`config.mk`:
```
export PLATFORM = ihp-sg13g2
export DESIGN_NAME = cpu_test_sequencer
export DESIGN_NICKNAME = d
export VERILOG_FILES = /design/src/rtl/cpu_test_sequencer_pkg.sv /design/src/rtl/cpu_test_sequencer_exp_table.sv /design/src/rtl/cpu_test_sequencer.sv
export SDC_FILE = /design/constraint.sdc
export NUM_CORES = 1
export LEC_CHECK = 0
export BUFFER_PORTS_ARGS = -buffer_cell sg13g2_buf_2
export CORE_UTILIZATION = 38
export CTS_CLUSTER_SIZE = 6
export DETAILED_ROUTE_END_ITERATION = 12
export GPL_TIMING_DRIVEN = 0
export PLACE_DENSITY_LB_ADDON = 0.1
export RECOVER_POWER = 100
export SLEW_MARGIN = 20
export SYNTH_ARGS = -nofsm -noshare
export SYNTH_HDL_FRONTEND = slang
export SYNTH_SLANG_ARGS = --single-unit
```
`constraint.sdc`:
```
create_clock -name boardCLK -period 2.65 [get_ports boardCLK]
set_input_delay 0.1325 -clock boardCLK [delete_from_list [all_inputs] [get_ports boardCLK]]
set_output_delay 0.1325 -clock boardCLK [all_outputs]
set_load 0.01 [all_outputs]
```
`src/rtl/cpu_test_sequencer_pkg.sv`:
```
// ============================================================================
// cpu_test_sequencer_pkg : state encoding and width helper for the sequencer
// Revision: 1.0
// ============================================================================
`timescale 1ns/1ps
`default_nettype none

package cpu_test_sequencer_pkg;

   typedef enum logic [2:0] {
      ST_IDLE = 3'd0,
      ST_HOLD = 3'd1,
      ST_RUN  = 3'd2,
      ST_PASS = 3'd3,
      ST_FAIL = 3'd4
   } state_t;

   // Ceiling log2, clamped to 1 so derived vector widths never collapse to zero.
   function automatic int clog2(input int value);
      int r;
      int v;
      r = 0;
      v = value - 1;
      while (v > 0) begin
         r = r + 1;
         v = v >> 1;
      end
      if (r == 0) r = 1;
      return r;
   endfunction

endpackage

`default_nettype wire

```
`src/rtl/cpu_test_sequencer_exp_table.sv`:
```
// ============================================================================
// cpu_exp_table : append-only expected-value register file, async read
// Revision: 1.0
// ============================================================================
`timescale 1ns/1ps
`default_nettype none

module cpu_exp_table
   import cpu_test_sequencer_pkg::*;
#(
   parameter int DATA_W    = 8,
   parameter int EXP_DEPTH = 16
) (
   input  logic                          clk_i,
   input  logic                          reset_i,
   input  logic                          wr_en_i,
   input  logic [DATA_W-1:0]             wr_data_i,
   input  logic                          clear_i,
   input  logic [clog2(EXP_DEPTH)-1:0]   rd_idx_i,
   output logic [DATA_W-1:0]             rd_data_o,
   output logic [clog2(EXP_DEPTH):0]     count_o,
   output logic                          overflow_o
);

   localparam int FI_W  = clog2(EXP_DEPTH);
   localparam int IDX_W = FI_W + 1;
   localparam logic [IDX_W-1:0] DEPTH_C = IDX_W'(EXP_DEPTH);

   logic [DATA_W-1:0] mem_q [EXP_DEPTH];
   logic [IDX_W-1:0]  count_q;
   logic              overflow_q;
   logic              w_full;
   logic              w_write;

   assign w_full  = (count_q == DEPTH_C);
   assign w_write = wr_en_i && !clear_i && !w_full;

   // Contents are deliberately left unreset; only the count defines validity.
   always_ff @(posedge clk_i) begin
      if (w_write) mem_q[count_q[FI_W-1:0]] <= wr_data_i;
   end

   always_ff @(posedge clk_i or posedge reset_i) begin
      if (reset_i) begin
         count_q    <= '0;
         overflow_q <= 1'b0;
      end else if (clear_i) begin
         count_q    <= '0;
         overflow_q <= 1'b0;
      end else if (wr_en_i) begin
         if (w_full) overflow_q <= 1'b1;
         else        count_q    <= count_q + IDX_W'(1);
      end
   end

   assign rd_data_o  = mem_q[rd_idx_i];
   assign count_o    = count_q;
   assign overflow_o = overflow_q;

endmodule

`default_nettype wire

```
`src/rtl/cpu_test_sequencer.sv`:
```
// ============================================================================
// cpu_test_sequencer : holds CPU in reset, drives switches, checks cpuOut
// Revision: 1.0
// ============================================================================
`timescale 1ns/1ps
`default_nettype none

module cpu_test_sequencer
   import cpu_test_sequencer_pkg::*;
#(
   parameter int DATA_W     = 8,
   parameter int RESET_HOLD = 2,
   parameter int TIMEOUT    = 330,
   parameter int EXP_DEPTH  = 16
) (
   input  logic                          boardCLK,
   input  logic                          reset,
   input  logic                          start,
   input  logic [DATA_W-1:0]             switchPreset,
   input  logic                          expWrEn,
   input  logic [DATA_W-1:0]             expWrData,
   input  logic                          expClear,
   input  logic [DATA_W-1:0]             cpuOut,
   output logic                          cpuReset,
   output logic [DATA_W-1:0]             switches,
   output logic                          busy,
   output logic                          pass,
   output logic                          fail,
   output logic                          timedOut,
   output logic                          expOverflow,
   output logic [clog2(EXP_DEPTH)-1:0]   failIndex,
   output logic [DATA_W-1:0]             gotValue,
   output logic [clog2(TIMEOUT):0]       cycleCount
);

   localparam int FI_W   = clog2(EXP_DEPTH);
   localparam int IDX_W  = FI_W + 1;
   localparam int CC_W   = clog2(TIMEOUT) + 1;
   localparam int HOLD_W = clog2(RESET_HOLD);
   localparam logic [CC_W-1:0]   CC_LAST   = CC_W'(TIMEOUT - 1);
   localparam logic [CC_W-1:0]   CC_MAX    = '1;
   localparam logic [HOLD_W-1:0] HOLD_LOAD = HOLD_W'(RESET_HOLD - 1);

   state_t              state_q;
   logic [IDX_W-1:0]    idx_q;
   logic [HOLD_W-1:0]   hold_q;
   logic [DATA_W-1:0]   prevOut_q;
   logic                cpuReset_q;
   logic [DATA_W-1:0]   switches_q;
   logic                busy_q;
   logic                pass_q;
   logic                fail_q;
   logic                timedOut_q;
   logic [FI_W-1:0]     failIndex_q;
   logic [DATA_W-1:0]   gotValue_q;
   logic [CC_W-1:0]     cycleCount_q;
   logic [CC_W-1:0]     cycleCount_d;

   logic [IDX_W-1:0]    w_exp_count;
   logic [DATA_W-1:0]   w_exp_data;
   logic                w_tbl_wr;
   logic                w_tbl_clr;
   logic                w_changed;
   logic                w_match;
   logic                w_last;

   assign w_tbl_wr     = expWrEn && (state_q == ST_IDLE);
   assign w_tbl_clr    = expClear && (state_q inside {ST_IDLE, ST_PASS, ST_FAIL});
   assign w_changed    = (cpuOut != prevOut_q);
   assign w_match      = (cpuOut == w_exp_data);
   assign w_last       = (idx_q == (w_exp_count - IDX_W'(1)));
   assign cycleCount_d = (cycleCount_q == CC_MAX) ? cycleCount_q : cycleCount_q + CC_W'(1);

   cpu_exp_table #(
      .DATA_W    (DATA_W),
      .EXP_DEPTH (EXP_DEPTH)
   ) u_table (
      .clk_i      (boardCLK),
      .reset_i    (reset),
      .wr_en_i    (w_tbl_wr),
      .wr_data_i  (expWrData),
      .clear_i    (w_tbl_clr),
      .rd_idx_i   (idx_q[FI_W-1:0]),
      .rd_data_o  (w_exp_data),
      .count_o    (w_exp_count),
      .overflow_o (expOverflow)
   );

   always_ff @(posedge boardCLK or posedge reset) begin
      if (reset) begin
         state_q      <= ST_IDLE;
         idx_q        <= '0;
         hold_q       <= '0;
         prevOut_q    <= '0;
         cpuReset_q   <= 1'b1;
         switches_q   <= '0;
         busy_q       <= 1'b0;
         pass_q       <= 1'b0;
         fail_q       <= 1'b0;
         timedOut_q   <= 1'b0;
         failIndex_q  <= '0;
         gotValue_q   <= '0;
         cycleCount_q <= '0;
      end else begin
         case (state_q)
            ST_IDLE, ST_PASS, ST_FAIL: begin
               if (start) begin
                  state_q      <= ST_HOLD;
                  switches_q   <= switchPreset;
                  idx_q        <= '0;
                  cycleCount_q <= '0;
                  failIndex_q  <= '0;
                  gotValue_q   <= '0;
                  timedOut_q   <= 1'b0;
                  hold_q       <= HOLD_LOAD;
                  busy_q       <= 1'b1;
                  pass_q       <= 1'b0;
                  fail_q       <= 1'b0;
                  cpuReset_q   <= 1'b1;
               end
            end
            ST_HOLD: begin
               if (hold_q == '0) begin
                  if (w_exp_count == '0) begin
                     state_q <= ST_PASS;
                     pass_q  <= 1'b1;
                     busy_q  <= 1'b0;
                  end else begin
                     state_q    <= ST_RUN;
                     cpuReset_q <= 1'b0;
                     prevOut_q  <= cpuOut;
                  end
               end else begin
                  hold_q <= hold_q - HOLD_W'(1);
               end
            end
            ST_RUN: begin
               cycleCount_q <= cycleCount_d;
               // A compare decision on the final cycle outranks the timeout.
               if (w_changed) begin
                  prevOut_q <= cpuOut;
                  if (w_match && w_last) begin
                     state_q    <= ST_PASS;
                     pass_q     <= 1'b1;
                     busy_q     <= 1'b0;
                     cpuReset_q <= 1'b1;
                  end else if (w_match) begin
                     idx_q <= idx_q + IDX_W'(1);
                  end else begin
                     state_q     <= ST_FAIL;
                     fail_q      <= 1'b1;
                     busy_q      <= 1'b0;
                     cpuReset_q  <= 1'b1;
                     failIndex_q <= idx_q[FI_W-1:0];
                     gotValue_q  <= cpuOut;
                  end
               end else if (cycleCount_q == CC_LAST) begin
                  state_q     <= ST_FAIL;
                  fail_q      <= 1'b1;
                  timedOut_q  <= 1'b1;
                  busy_q      <= 1'b0;
                  cpuReset_q  <= 1'b1;
                  failIndex_q <= idx_q[FI_W-1:0];
               end
            end
            default: begin
               state_q    <= ST_IDLE;
               cpuReset_q <= 1'b1;
               busy_q     <= 1'b0;
            end
         endcase
      end
   end

   assign cpuReset   = cpuReset_q;
   assign switches   = switches_q;
   assign busy       = busy_q;
   assign pass       = pass_q;
   assign fail       = fail_q;
   assign timedOut   = timedOut_q;
   assign failIndex  = failIndex_q;
   assign gotValue   = gotValue_q;
   assign cycleCount = cycleCount_q;

endmodule

`default_nettype wire

```
# Word level (Yosys, flattened, before mapping)
# Memory sizes are Yosys's and may differ from the RTL's.
# Index checks and enable logic that the tools add are counted.
# Widths: inputs -> output; s select.
[totals] out_inout_bits=36 ramBits=128 mem_count=1 inputBits=29 elab_cells=146 regBits=58
[memory_table] name="u_table.mem_q" depth=16 width=8 rd=1 rd_ports_with_merged_regs=0 write_ports=1 line_no="cpu_test_sequencer_exp_table.sv:29" source="logic [DATA_W-1:0] mem_q [EXP_DEPTH];"
[classes] eq_ne=27 n_reduce_logical=31 n_addsub=5 n_mux=67
[op_table] operator="$mux 8" n=7
[op_table] operator="$mux 5" n=7
[op_table] operator="$pmux 8 s2" n=2
[op_table] operator="$mux 1" n=28
[op_table] operator="$reduce_and 5->1" n=5
[op_table] operator="$ne 2x2->1 const B" n=12
[op_table] operator="$mux 10" n=2
[op_table] operator="$mux 4" n=5
[op_table] operator="$pmux 10 s2" n=1
[op_table] operator="$mux 3" n=6
[op_table] operator="$reduce_and 4->1" n=3
[op_table] operator="$add 10x1->10 const B" n=1
[op_table] operator="$add 5x1->5 const B" n=2
[op_table] operator="$eq 10x10->1 const B" n=1
[op_table] operator="$eq 10x9->1 const B" n=1
[op_table] operator="$pmux 5 s2" n=1
[op_table] operator="$reduce_bool 2->1" n=5
[op_table] operator="$ne 3x3->1 const B" n=3
[op_table] operator="$pmux 1 s3" n=3
[op_table] operator="$pmux 3 s3" n=1
[op_table] operator="$eq 8x8->1" n=1
[op_table] operator="$ne 8x8->1" n=1
[op_table] operator="$pmux 4 s2" n=1
[op_table] operator="$reduce_and 2->1" n=4
[op_table] operator="18 further kinds" n=27

# Logic depth before layout (Yosys ltp)
# Gate-level depths: netlist of the first run.
[logic_depth] depth_word=8 depth_mapped=12 depth_no_buf=8

# Modules after synthesis
# Synthesis of the first run repeated with hierarchy kept, for this count alone.
[hier_totals] hier_cells=703 area_unflattened_um2=16922.2
[modules_own_cells] module="cpu_exp_table" instances=1 cells_per_inst=420 area_each_um2=11783.9 seq_area_each_um2=6564.5
[modules_own_cells] module="cpu_test_sequencer" instances=1 cells_per_inst=283 area_each_um2=5138.2 seq_area_each_um2=2547.4

# Worst setup path before layout of the first run
# Ideal clock, no wire load.
[synth_path] path_type="reg-to-reg" from="register idx_q[2]" to="register idx_q[1]" required_time_ns=2.533 arrival_ns=1.417 setup_ns=0.117 setup_slack_ns=1.116 stages_incl_launch_ff=12 n_path_buf=3 period_less_slack_ns=1.534 path_cell_list="dfrbpq_1 buf_8 buf_16 mux2_1 mux4_1 mux2_1 o21ai_1 nor2_2 nand4_1 buf_4 o21ai_1 nand2b_1"
[synth_between] elab_chain_cells=5 word_cells_on_any_way=7 classes_between="4 x eq/ne; 2 x reduce/logical; 1 x memory"
[synth_rtl] element="start: declaration" line_no="cpu_test_sequencer.sv:45" source="logic [IDX_W-1:0] idx_q;"
[synth_rtl] element="start signal: assignment" line_no="cpu_test_sequencer.sv:148" source="idx_q <= idx_q + IDX_W'(1);"
[synth_rtl] element="$mem_v2 16x8"
[synth_rtl] element="$eq 8x8->1" line_no="cpu_test_sequencer.sv:70" source="assign w_match = (cpuOut == w_exp_data);"
[synth_rtl] element="$logic_and 1x1->1" line_no="cpu_test_sequencer.sv:142" source="if (w_match && w_last) begin"
[synth_rtl] element="$ne 2x2->1 (no line)"
[synth_rtl] element="$reduce_and 5->1 (no line) (*)"
# Every way passes the cells marked *; elsewhere a longest branch is shown, timed or not.
# A chain may end at the register's enable or synchronous reset.

# Final worst setup path of the first run
[layout_path] from="register state_q[1]" to="memory u_table.mem_q[11][0]"
[layout_between] elab_chain_cells=8 word_cells_on_any_way=11 classes_between="2 x eq/ne; 2 x mux; 7 x reduce/logical"
[layout_rtl] element="start: declaration" line_no="cpu_test_sequencer.sv:44" source="state_t state_q;"
[layout_rtl] element="start signal: assignment" line_no="cpu_test_sequencer.sv:91" source="state_q <= ST_IDLE;"
[layout_rtl] element="start signal: assignment" line_no="cpu_test_sequencer.sv:108" source="state_q <= ST_HOLD;"
[layout_rtl] element="start signal: assignment" line_no="cpu_test_sequencer.sv:125" source="state_q <= ST_PASS;"
[layout_rtl] element="$eq 3x2->1 (tied with other cells)" line_no="cpu_test_sequencer.sv:68" source="assign w_tbl_clr = expClear && (state_q inside {ST_IDLE, ST_PASS, ST_FAIL});"
[layout_rtl] element="$reduce_bool 3->1" line_no="cpu_test_sequencer.sv:68"
[layout_rtl] element="$logic_and 1x1->1" line_no="cpu_test_sequencer.sv:68"
[layout_rtl] element="$logic_not 1->1" line_no="cpu_test_sequencer_exp_table.sv:36" source="assign w_write = wr_en_i && !clear_i && !w_full;"
[layout_rtl] element="$logic_and 1x1->1 (*) (2 in a row)" line_no="cpu_test_sequencer_exp_table.sv:36"
[layout_rtl] element="$mux 1 (*)" line_no="cpu_test_sequencer_exp_table.sv:40" source="if (w_write) mem_q[count_q[FI_W-1:0]] <= wr_data_i;"
[layout_rtl] element="$mux 1 (not written as such) (*)" line_no="cpu_test_sequencer_exp_table.sv:40"
[layout_rtl] element="end: declaration" line_no="cpu_test_sequencer_exp_table.sv:29"
# Marks and branches as above.

==> results of run 1 <==
worst min path at each step:
stage / start / end / slack, ns / depth (start not counted)
floorplan: cpuOut[1] / gotValue[1]$_DFFE_PP0P_ / 0.23 / 2
global placement: cpuReset$_DFFE_PP1P_ / cpuReset$_DFFE_PP1P_ / 0.28 / 2
detailed placement: timedOut$_DFFE_PP0P_ / timedOut$_DFFE_PP0P_ / 0.28 / 2
CTS: cpuOut[6] / gotValue[6]$_DFFE_PP0P_ / 0.007 / 3
global route: expWrData[3] / u_table.mem_q[10][3]$_DFFE_PP_ / 0.03 / 2
finish: expWrData[7] / u_table.mem_q[8][7]$_DFFE_PP_ / 0.04 / 2
area by class of cell:
class                   count  area, µm²  share of cell area, %
flip-flops and latches    186       9110                   44.8
clock inverters             6       32.7                  0.161
inverters                  29        163                  0.803
repair buffers            111        985                   4.85
plain buffers              75        816                   4.02
tie cells                 128        929                   4.57
clock buffers              49       1500                   7.40
multi-input cells         461       6790                   33.4
worst max-delay path, stage by stage (launching register included):
cell and delay, ns:
dfrbpq_1 0.16, dlygate4sd2_1 0.23, buf_1 0.16, nor2_1 0.19, and3_1 0.17, buf_1 0.12
o21ai_1 0.10, or2_1 0.12, buf_1 0.10, nor3_1 0.24, nor2b_1 0.16, buf_1 0.33
mux2_1 0.24
cells by family after synthesis:
group | Yosys count | share of synthesized area [%]
mux | 204 | 25.2
flops | 186 | 53.7
simple gates | 164 | 8.82
buf+inv | 104 | 6.14
compound gates | 66 | 3.78
xor+xnor | 27 | 2.31
other cells | 1 | 0.0428
where the power goes:
part	switching, mW	total (mW)	internal [mW]
clock network	0.901	2.70	1.80
logic	0.900	1.91	1.01
registers	0.174	4.74	4.57
metrics by stage:
| step | area [µm²] | std cells | hold WS (ns) | power, mW | TNS [ns] |
|---|---|---|---|---|---|
| 2_1_floorplan | 17900 | 879 | 0.231 | 6.17 | 0 |
| 3_3_place_gp | 18300 | 929 | 0.279 | 6.66 | 0 |
| 3_5_place_dp | 18700 | 974 | 0.282 | 6.73 | -0.0418 |
| 4_1_cts | 20500 | 1045 | 0.00727 | 9.47 | 0 |
| 5_1_grt | 20300 | 1045 | 0.0287 | 9.75 | 0 |
| 6_report | 20300 | 1045 | 0.0436 | 9.35 | 0 |
sequential cells by signal, indices dropped and copies added (netlist names), 4 cells and up:
register / count
u_table.mem_q: 128
idx_q: 5
gotValue: 8
failIndex: 4
prevOut_q: 8
cycleCount: 10
u_table.count_o: 5
switches: 8
timing repair:
item                                    in CTS  in global routing
pin swaps                                    0                  0
endpoints found under the hold margin       21                  0
hold buffers                                16                  0
endpoints found under the setup margin       2                  2
resized for setup                            2                  3
layout by cell type, fill, tap and decap left out, drive strengths merged, types with 7 or more instances in the layout:
master,n
nor2b,9
dfrbpq,186
dlygate4sd3,16
nand3,24
nand4,11
and3,7
tiehi,128
mux2,175
xor2,15
xnor2,12
nand2b,15
a21oi,18
mux4,29
inv,35
nor2,39
nand2,27
buf,217
o21ai,38
nor3,11
layer usage:
metal	global-route usage (%)	up-vias
Metal5	0	-
Metal4	0.0503	0
Metal3	13.3	39
Metal2	17.0	2820
Metal1	-	3276
==> out/qor.txt, run 1 <==
Mapped Area = 17,000 µm²
wire per inst = 32.4 µm
failing checks = fanout limit
CTS tree = built
clock-pin slew on the worst setup and hold paths = 0.03 ns
Worst Setup Start Kind = flip-flop
Final Skew = 0.00472 ns
root buf cell = buf_8
worst skew pair latency = 0.37 ns
reg2reg setup slack = 0.21 ns
vias per cell = 5.87
largest net degree at the start of global routing = 17
area leader, netlist = dfrbpq_1
num rows = 55
list of most frequent post-synthesis cells = dfrbpq_1 (186), mux2_1 (175), o21ai_1 (38)
iteration count of the initial detailed-routing pass = 4
Min Clock Period, post-route = 2.44 ns
Critical Path RT = 2.90 ns
Layout Utilization = 46.4%
drt first-iter violations = 212
# port buffers = 50
gate count of the mapped netlist = 752
flops & latches, synth = 186
pre-CTS worst setup slack = -0.0418 ns
Critical Path Fanout Max = 8
share of cells above drive strength 1 = 9.19%
TritonCTS buffer count = 49
Tot GR Track Use = 7.52%
# DRC = 0
Max Cap Violations = 0
H-Tree Depth = 5
Core Footprint = 43,800 µm²
r2r endpoint = u_table.mem_q[11][0]$_DFFE_PP_
first-pass GRT wire length = 50,400 µm
well tap count = 0
Synth top area share = 53.7%
deepest clock path buffer count = 3
Metal4 routed WL = 257 µm
Least-Margin Pin Slew = 0.493 ns
die area = 60,700 µm²
Metal2 Wirelength = 17,100 µm
Critical Path Start = state_q[1]$_DFFE_PP0P_
status = finished with violations
Top FF cell, synth = dfrbpq_1
critical path capture point type = flip-flop
Metal3 wire len = 16,600 µm
final period utilization = 92.2%
syn_area_per_cell = 22.6 µm²
top sig layer = Metal4
Cell Pwr Density = 460 nW/µm²
Setup WS post-layout = 0.207 ns
number of antenna diodes = 0
number of filler cells placed in the layout = 2,483
grt ovf = 0
RSZ-0062 raised after global routing = no
RePlAce Congestion = 0.491
starting density of the core = 38.7%
Routed WL = 33,900 µm
max-fanout violation count = 1
routed vias = 6,135
vias in the first global route = 6,747
worst reg2reg startpoint = state_q[1]$_DFFE_PP0P_
setup violators final = 0
sequential area share after synthesis = 53.7%
Area contributors post-synth = dfrbpq_1 (54%), mux2_1 (19%), mux4_1 (6.5%)
Final nets = 1,070
most numerous cell in the Yosys netlist = dfrbpq_1
I/O pins = 65
dpl hpwl = 24,000 µm
Reg2Reg Depth = 12
Leak = 1600 nW
post-CTS setup buffers = 0
Fin. Hold Viols = 0
synthesis warning total = 1
VDD IR max = 3340 µV
Hold Path Class = primary input to flip-flop
Max-slew headroom = 80.3%
ANT nets after route = 0
kind of critical path = flip-flop to flip-flop
die height = 246 µm
antenna violations before repair = 0
Die Wd = 246 µm
Max Freq = 409 MHz
worst setup path endpoint = u_table.mem_q[11][0]$_DFFE_PP_
clock sinks = 186
Critical Path AT = 2.69 ns
Slew Viols, Final = 0
Synth cell types = 35
area grow syn2layout = 19.8%
No activity file was read; power rests on OpenSTA's default activity.
==> inputs of run 2 (changes only) <==
--- a/config.mk
+++ b/config.mk
@@ -6,6 +6,8 @@
 export NUM_CORES = 1
 export LEC_CHECK = 0
 export BUFFER_PORTS_ARGS = -buffer_cell sg13g2_buf_2
+export CELL_PAD_IN_SITES_DETAIL_PLACEMENT = 0
+export CELL_PAD_IN_SITES_GLOBAL_PLACEMENT = 1
 export CORE_UTILIZATION = 38
 export CTS_CLUSTER_SIZE = 6
 export DETAILED_ROUTE_END_ITERATION = 12
==> constraint.sdc (replaced) <==
create_clock -name boardCLK -period 2.65 [get_ports boardCLK]
set_input_delay 0.53 -clock boardCLK [delete_from_list [all_inputs] [get_ports boardCLK]]
set_output_delay 0.53 -clock boardCLK [all_outputs]
set_load 0.01 [all_outputs]
==> run 2 against run 1 <==
Net effect:
- critical path type unchanged
- cell count down 1.6%
- largest cell class unchanged
- register-to-register slack better by 0.08 ns
- the flow still finishes with violations (fanout limit)
- non-clock buffer count is 17 lower
- total power barely moved
- largest power group unchanged
==> out/qor.txt, run 2 (synthesized netlist as in run 1, its figures left out) <==
status = finished with violations
failing checks = fanout limit
first-pass GRT wire length = 51,600 µm
Leak = 1600 nW
wire per inst = 34.0 µm
number of antenna diodes = 0
root buf cell = buf_8
RSZ-0062 raised after global routing = no
Die Wd = 246 µm
max reg flops = 128
critical path capture point type = flip-flop
clock power share = 29.1%
die height = 246 µm
Cell Pwr Density = 466 nW/µm²
num rows = 55
post-CTS setup buffers = 0
CTS Hold Bufs = 0
Crit-path slowest cell = mux4_1
crit-path max cell delay = 0.20 ns
RePlAce Congestion = 0.489
I/O pins = 65
routed vias = 6,050
worst path cell trace = buf_8 -> buf_16 -> buf_2 -> buf_8 -> buf_2 -> mux4_1 -> mux2_1 -> nor3_1 -> o21ai_1 -> nand2_1 -> nand4_1 -> buf_4 -> buf_1 -> o21ai_1 -> nand2b_1
Least-Margin Pin Slew = 0.474 ns
clock sinks = 186
Critical Path Fanout Max = 8
Max Freq = 423 MHz
max-fanout violation count = 1
Critical Path AT = 2.62 ns
post-CTS resize count = 1
Max Cap Violations = 0
ANT nets after route = 0
# DRC = 0
drt first-iter violations = 235
dpl hpwl = 25,000 µm
# port buffers = 50
Comb pwr share = 20.2%
Final Skew = 0.0187 ns
starting density of the core = 38.7%
iteration count of the initial detailed-routing pass = 4
Final nets = 1,053
r2r endpoint = idx_q[1]$_DFFE_PP0P_
clock-pin slew on the worst setup and hold paths = 0.03 ns
worst setup path endpoint = idx_q[1]$_DFFE_PP0P_
Slew Viols, Final = 0
setup TNS = 0 ns
Worst Setup Start Kind = flip-flop
deepest clock path buffer count = 3
kind of critical path = flip-flop to flip-flop
worst reg2reg startpoint = idx_q[2]$_DFFE_PP0P_
reg2reg setup slack = 0.29 ns
most frequent cells in the layout = dfrbpq_1 (186), mux2_1 (175), tiehi (128)
Reg2Reg Depth = 15
vias per cell = 5.89
Routed WL = 34,900 µm
Hold Path Class = flip-flop to flip-flop
Min-Delay Path Depth = 2
Pint = 7.36 mW
pre-CTS worst setup slack = 0.00301 ns
Fin. Hold Viols = 0
Tot GR Track Use = 7.73%
TritonCTS buffer count = 49
Critical Path Start = idx_q[2]$_DFFE_PP0P_
setup violators final = 0
final period utilization = 89.2%
Max-slew headroom = 81.1%
vias in the first global route = 6,652
well tap count = 0
Flop pwr share = 50.7%
Core Footprint = 43,800 µm²
commonest non-fill, non-tap cell in the layout = dfrbpq_1
VDD IR max = 6230 µV
Critical Path RT = 2.90 ns
grt ovf = 0
worst skew pair latency = 0.38 ns
Min Clock Period, post-route = 2.36 ns
P_sw = 1.99 mW
CTS tree = built
Sw Share = 21.3%
die area = 60,700 µm²
largest net degree at the start of global routing = 17
area grow syn2layout = 18.2%
share of cells above drive strength 1 = 9.05%
H-Tree Depth = 5
antenna violations before repair = 0
Setup WS post-layout = 0.285 ns
-- run 2: area by class of cell --
| class | instances | area (µm²) |
|---|---|---|
| Inverter | 29 | 163 |
| Fill cell | 2553 | 23800 |
| Tie cell | 128 | 929 |
| Sequential cell | 186 | 9110 |
| Clock buffer | 49 | 1500 |
| Buffer | 75 | 811 |
| Timing Repair Buffer | 94 | 719 |
| Clock inverter | 6 | 32.7 |
| Multi-Input combinational cell | 461 | 6780 |
-- run 2: how the worst min path moves through the flow --
stage / startpoint / end / slack [ns]
3_3_place_gp: u_table.overflow_o$_DFFE_PP0P_ / u_table.overflow_o$_DFFE_PP0P_ / 0.28
4_1_cts: cpuReset$_DFFE_PP1P_ / cpuReset$_DFFE_PP1P_ / 0.29
2_1_floorplan: u_table.overflow_o$_DFFE_PP0P_ / u_table.overflow_o$_DFFE_PP0P_ / 0.29
3_5_place_dp: cpuReset$_DFFE_PP1P_ / cpuReset$_DFFE_PP1P_ / 0.28
6_report: cpuReset$_DFFE_PP1P_ / cpuReset$_DFFE_PP1P_ / 0.29
5_1_grt: switchPreset[0] / switches[0]$_DFFE_PP0P_ / 0.27
-- run 2: power by group through the flow --
stage	registers, mW	logic [mW]	clock network [mW]
global route	4.78	2.07	2.90
finish	4.74	1.89	2.72
global placement	4.79	1.88	0
detailed placement	4.79	1.94	0
CTS	4.75	1.95	2.76
floorplan	4.76	1.40	0
-- run 2: per-stage QoR --
stage | cells | utilization, % | total power [mW] | cell area, µm² | hold slack (ns)
after global routing | 1028 | 45.8 | 9.75 | 20100 | 0.272
after global placement | 929 | 41.9 | 6.67 | 18300 | 0.279
final | 1028 | 45.8 | 9.35 | 20100 | 0.286
after detailed placement | 973 | 42.6 | 6.73 | 18700 | 0.280
after floorplan | 879 | - | 6.17 | 17900 | 0.292
after CTS | 1028 | 46.1 | 9.46 | 20200 | 0.290
-- run 2: layer usage --
metal | track usage, % | vias up | wire, µm | part of all wire, %
Metal5 | 0 | - | 0 | 0
Metal4 | 0 | 0 | 427 | 1.2
Metal3 | 12.8 | 36 | 15900 | 45
Metal2 | 18.7 | 2775 | 18600 | 53
Metal1 | - | 3239 | - | -
-- run 2: critical path, delay by kind of cell, from the launching register on --
kind	cells	cell delay, ns
AND/OR/NAND/NOR	4	0.43
buffers and inverters	7	0.98
multiplexers	2	0.37
AO/OA/AOI/OAI	2	0.25
flip-flops	1	0.19
==> inputs of run 3 (changes only) <==
--- a/config.mk
+++ b/config.mk
@@ -5,6 +5,7 @@
 export SDC_FILE = /design/constraint.sdc
 export NUM_CORES = 1
 export LEC_CHECK = 0
+export ABC_AREA = 1
 export BUFFER_PORTS_ARGS = -buffer_cell sg13g2_buf_2
 export CELL_PAD_IN_SITES_DETAIL_PLACEMENT = 0
 export CELL_PAD_IN_SITES_GLOBAL_PLACEMENT = 1
@@ -14,6 +15,7 @@
 export GPL_TIMING_DRIVEN = 0
 export PLACE_DENSITY_LB_ADDON = 0.1
 export RECOVER_POWER = 100
+export REMOVE_ABC_BUFFERS = 1
 export SLEW_MARGIN = 20
 export SYNTH_ARGS = -nofsm -noshare
 export SYNTH_HDL_FRONTEND = slang
==> run 3 against run 2 <==
Net effect:
- the run still ends with fanout limit unresolved
- critical path depth rose by 3
- global-route usage rose by 0.65 points
- die area rose by 1.5%
- via count rose by 31%
- clock power barely moved
- combinational power rose by 13%
- utilization fell by 0.87 points
- worst hold slack barely moved
- cell count rose by 37%
- first-iteration DRC count rose by 41%
==> out/qor.txt, run 3 <==
Pint = 7.22 mW
hold_ws = 0.285 ns
num rows = 56
Flop pwr share = 49.8%
list of most frequent post-synthesis cells = nand2_1 (261), dfrbpq_1 (186), o21ai_1 (172)
iteration count of the initial detailed-routing pass = 4
vias in the first global route = 8,072
grt ovf = 0
vias per cell = 5.62
H-Tree Depth = 5
FF/Latch Area = 9110 µm²
synthesis warning total = 1
Crit-path slowest cell = nand3_1
clock-pin slew on the worst setup and hold paths = 0.03 ns
Fin. Hold Viols = 0
wire per inst = 27.5 µm
sequential area share after synthesis = 52.7%
root buf cell = buf_8
most numerous cell in the Yosys netlist = nand2_1
setup TNS = 0 ns
Critical Path RT = 2.89 ns
critical path capture point type = flip-flop
Min-Delay Path Depth = 2
RSZ-0062 raised after global routing = no
Reg2Reg Depth = 18
Sw Share = 25.3%
placed insts = 1,347
die height = 248 µm
Core Footprint = 45,000 µm²
Cell Pwr Density = 478 nW/µm²
worst path cell trace = buf_2 -> buf_4 -> inv_4 -> buf_4 -> nor2_2 -> buf_2 -> a21oi_1 -> nand3_1 -> nand3_1 -> nand3_1 -> nand2_1 -> nor2_2 -> nand2_2 -> nor2_2 -> nand2_1 -> nor2b_1 -> nor2b_2 -> o21ai_1
Mapped Area = 17,300 µm²
worst skew pair latency = 0.37 ns
Leak = 1620 nW
routed vias = 7,910
flops & latches, synth = 186
Min Clock Period, post-route = 2.42 ns
Max Freq = 414 MHz
dpl hpwl = 29,700 µm
largest net degree at the start of global routing = 17
multi-input combinational cell area = 6670 µm²
failing checks = fanout limit
# port buffers = 64
Hold Path Class = flip-flop to flip-flop
CTS tree = built
Synth cell types = 33
status = finished with violations
Area contributors post-synth = dfrbpq_1 (53%), nand2_1 (11%), o21ai_1 (9.0%)
RePlAce Congestion = 0.452
max-fanout violation count = 1
Worst Setup Start Kind = flip-flop
well tap count = 0
Final nets = 1,433
Stages on worst setup path = 18
kind of critical path = flip-flop to flip-flop
CTS Hold Bufs = 0
Least-Margin Pin Slew = 0.344 ns
commonest non-fill, non-tap cell in the layout = nand2_1
area grow syn2layout = 17.0%
Critical Path Fanout Max = 8
starting density of the core = 38.4%
Slew Viols, Final = 0
Final Skew = 0.00436 ns
VDD IR max = 9640 µV
deepest clock path buffer count = 3
Synth top area share = 52.7%
gate count of the mapped netlist = 1,114
setup violators final = 0
max reg flops = 128
most frequent cells in the layout = nand2_1 (269), dfrbpq_1 (186), o21ai_1 (172)
drt first-iter violations = 332
die area = 61,600 µm²
Top FF cell, synth = dfrbpq_1
area leader, netlist = dfrbpq_1
Routed WL = 38,700 µm
first-pass GRT wire length = 57,900 µm
Critical Path AT = 2.66 ns
final period utilization = 91.3%
# DRC = 0
clock power share = 28.0%
Post-Layout Cell Count = 1,408
ANT nets after route = 0
Max Cap Violations = 0
CP top delay family = simple AND/OR/NAND/NOR gates
syn_area_per_cell = 15.5 µm²
Max-slew headroom = 86.3%
crit-path max cell delay = 0.23 ns
antenna violations before repair = 0
P_sw = 2.44 mW
buffer and inverter count on the worst path = 5
clock sinks = 186
number of filler cells placed in the layout = 2,838
number of antenna diodes = 0
Die Wd = 248 µm
Tot GR Track Use = 8.38%
share of cells above drive strength 1 = 10.0%
Comb pwr share = 22.2%
I/O pins = 65
TritonCTS buffer count = 49
-- run 3: changes by cell type in the layout (fill, tap and decap cells not counted), sizes merged, moves of 29 or more --
| cell | delta |
|---|---|
| nand2 | +264 |
| nand3 | +70 |
| mux4 | -29 |
| inv | +58 |
| mux2 | -167 |
| o21ai | +134 |
-- run 3: cell type report --
type | instances | area share (%)
clock buffers | 49 | 7.44
multi-input cells | 770 | 33.0
clock inverters | 6 | 0.162
inverters | 87 | 2.51
tie cells | 128 | 4.60
repair buffers | 182 | 7.21
flip-flops and latches | 186 | 45.1
-- run 3: metal layers --
layer / wire, µm / vias to the layer above / global-route usage (%)
Metal1: - / 4210 / -
Metal2: 20400 / 3627 / 20.0
Metal3: 17800 / 70 / 14.1
Metal4: 355 / 3 / 0
Metal5: 57 / - / 0
-- run 3: worst register-to-register path, stage delays in order (launching register included) --
cell and delay [ns]:
dfrbpq_1 0.21, buf_2 0.15, buf_4 0.15, inv_4 0.07, buf_4 0.13, nor2_2 0.13
buf_2 0.19, a21oi_1 0.09, nand3_1 0.10, nand3_1 0.23, nand3_1 0.08, nand2_1 0.08
nor2_2 0.07, nand2_2 0.05, nor2_2 0.11, nand2_1 0.09, nor2b_1 0.19, nor2b_2 0.10
o21ai_1 0.09
-- run 3: cell families after synthesis --
group / share of synthesized area (%)
mux: 0.840
compound gates: 11.4
simple gates: 25.3
xor+xnor: 1.43
other cells: 0.0420
buf+inv: 8.31
flops: 52.7
-- run 3: power groups by stage --
| stage | Clock [mW] | Combinational [mW] | Sequential, mW |
|---|---|---|---|
| 6_report | 2.71 | 2.14 | 4.82 |
| 5_1_grt | 2.87 | 2.45 | 4.85 |
| 4_1_cts | 2.75 | 2.18 | 4.82 |
| 3_5_place_dp | 0 | 2.16 | 4.85 |
| 3_3_place_gp | 0 | 1.96 | 4.95 |
| 2_1_floorplan | 0 | 1.32 | 4.90 |
-- run 3: path summary, 6_finish.rpt --
kind / startpoint / to / slack (ns)
max reg2reg: idx_q[1]$_DFFE_PP0P_ / state_q[2]$_DFFE_PP0P_ / 0.23
min reg2reg: u_table.mem_q[4][4]$_DFFE_PP_ / u_table.mem_q[4][4]$_DFFE_PP_ / 0.29
min in group asynchronous: reset / cycleCount[6]$_DFFE_PP0P_ / 0.77
max: idx_q[1]$_DFFE_PP0P_ / state_q[2]$_DFFE_PP0P_ / 0.23
max in group asynchronous: reset / gotValue[1]$_DFFE_PP0P_ / 1.59
min: u_table.mem_q[4][4]$_DFFE_PP_ / u_table.mem_q[4][4]$_DFFE_PP_ / 0.29
-- run 3: per-stage QoR --
step	util [%]	total power [mW]	setup WS, ns	instance area [µm²]
4_1_cts	45.0	9.75	0.0342	20300
3_3_place_gp	39.7	6.92	-1.23	17900
2_1_floorplan	-	6.22	0.369	17300
5_1_grt	44.9	10.2	0.0242	20200
6_report	44.9	9.67	0.232	20200
3_5_place_dp	41.5	7.01	-0.695	18700
-- run 3: repair_timing --
| item | in CTS | in global routing |
|---|---|---|
| setup endpoints to repair | 24 | 23 |
| gates resized for setup | 18 | 10 |
| pin swaps | 4 | 0 |
| setup buffers | 5 | 4 |
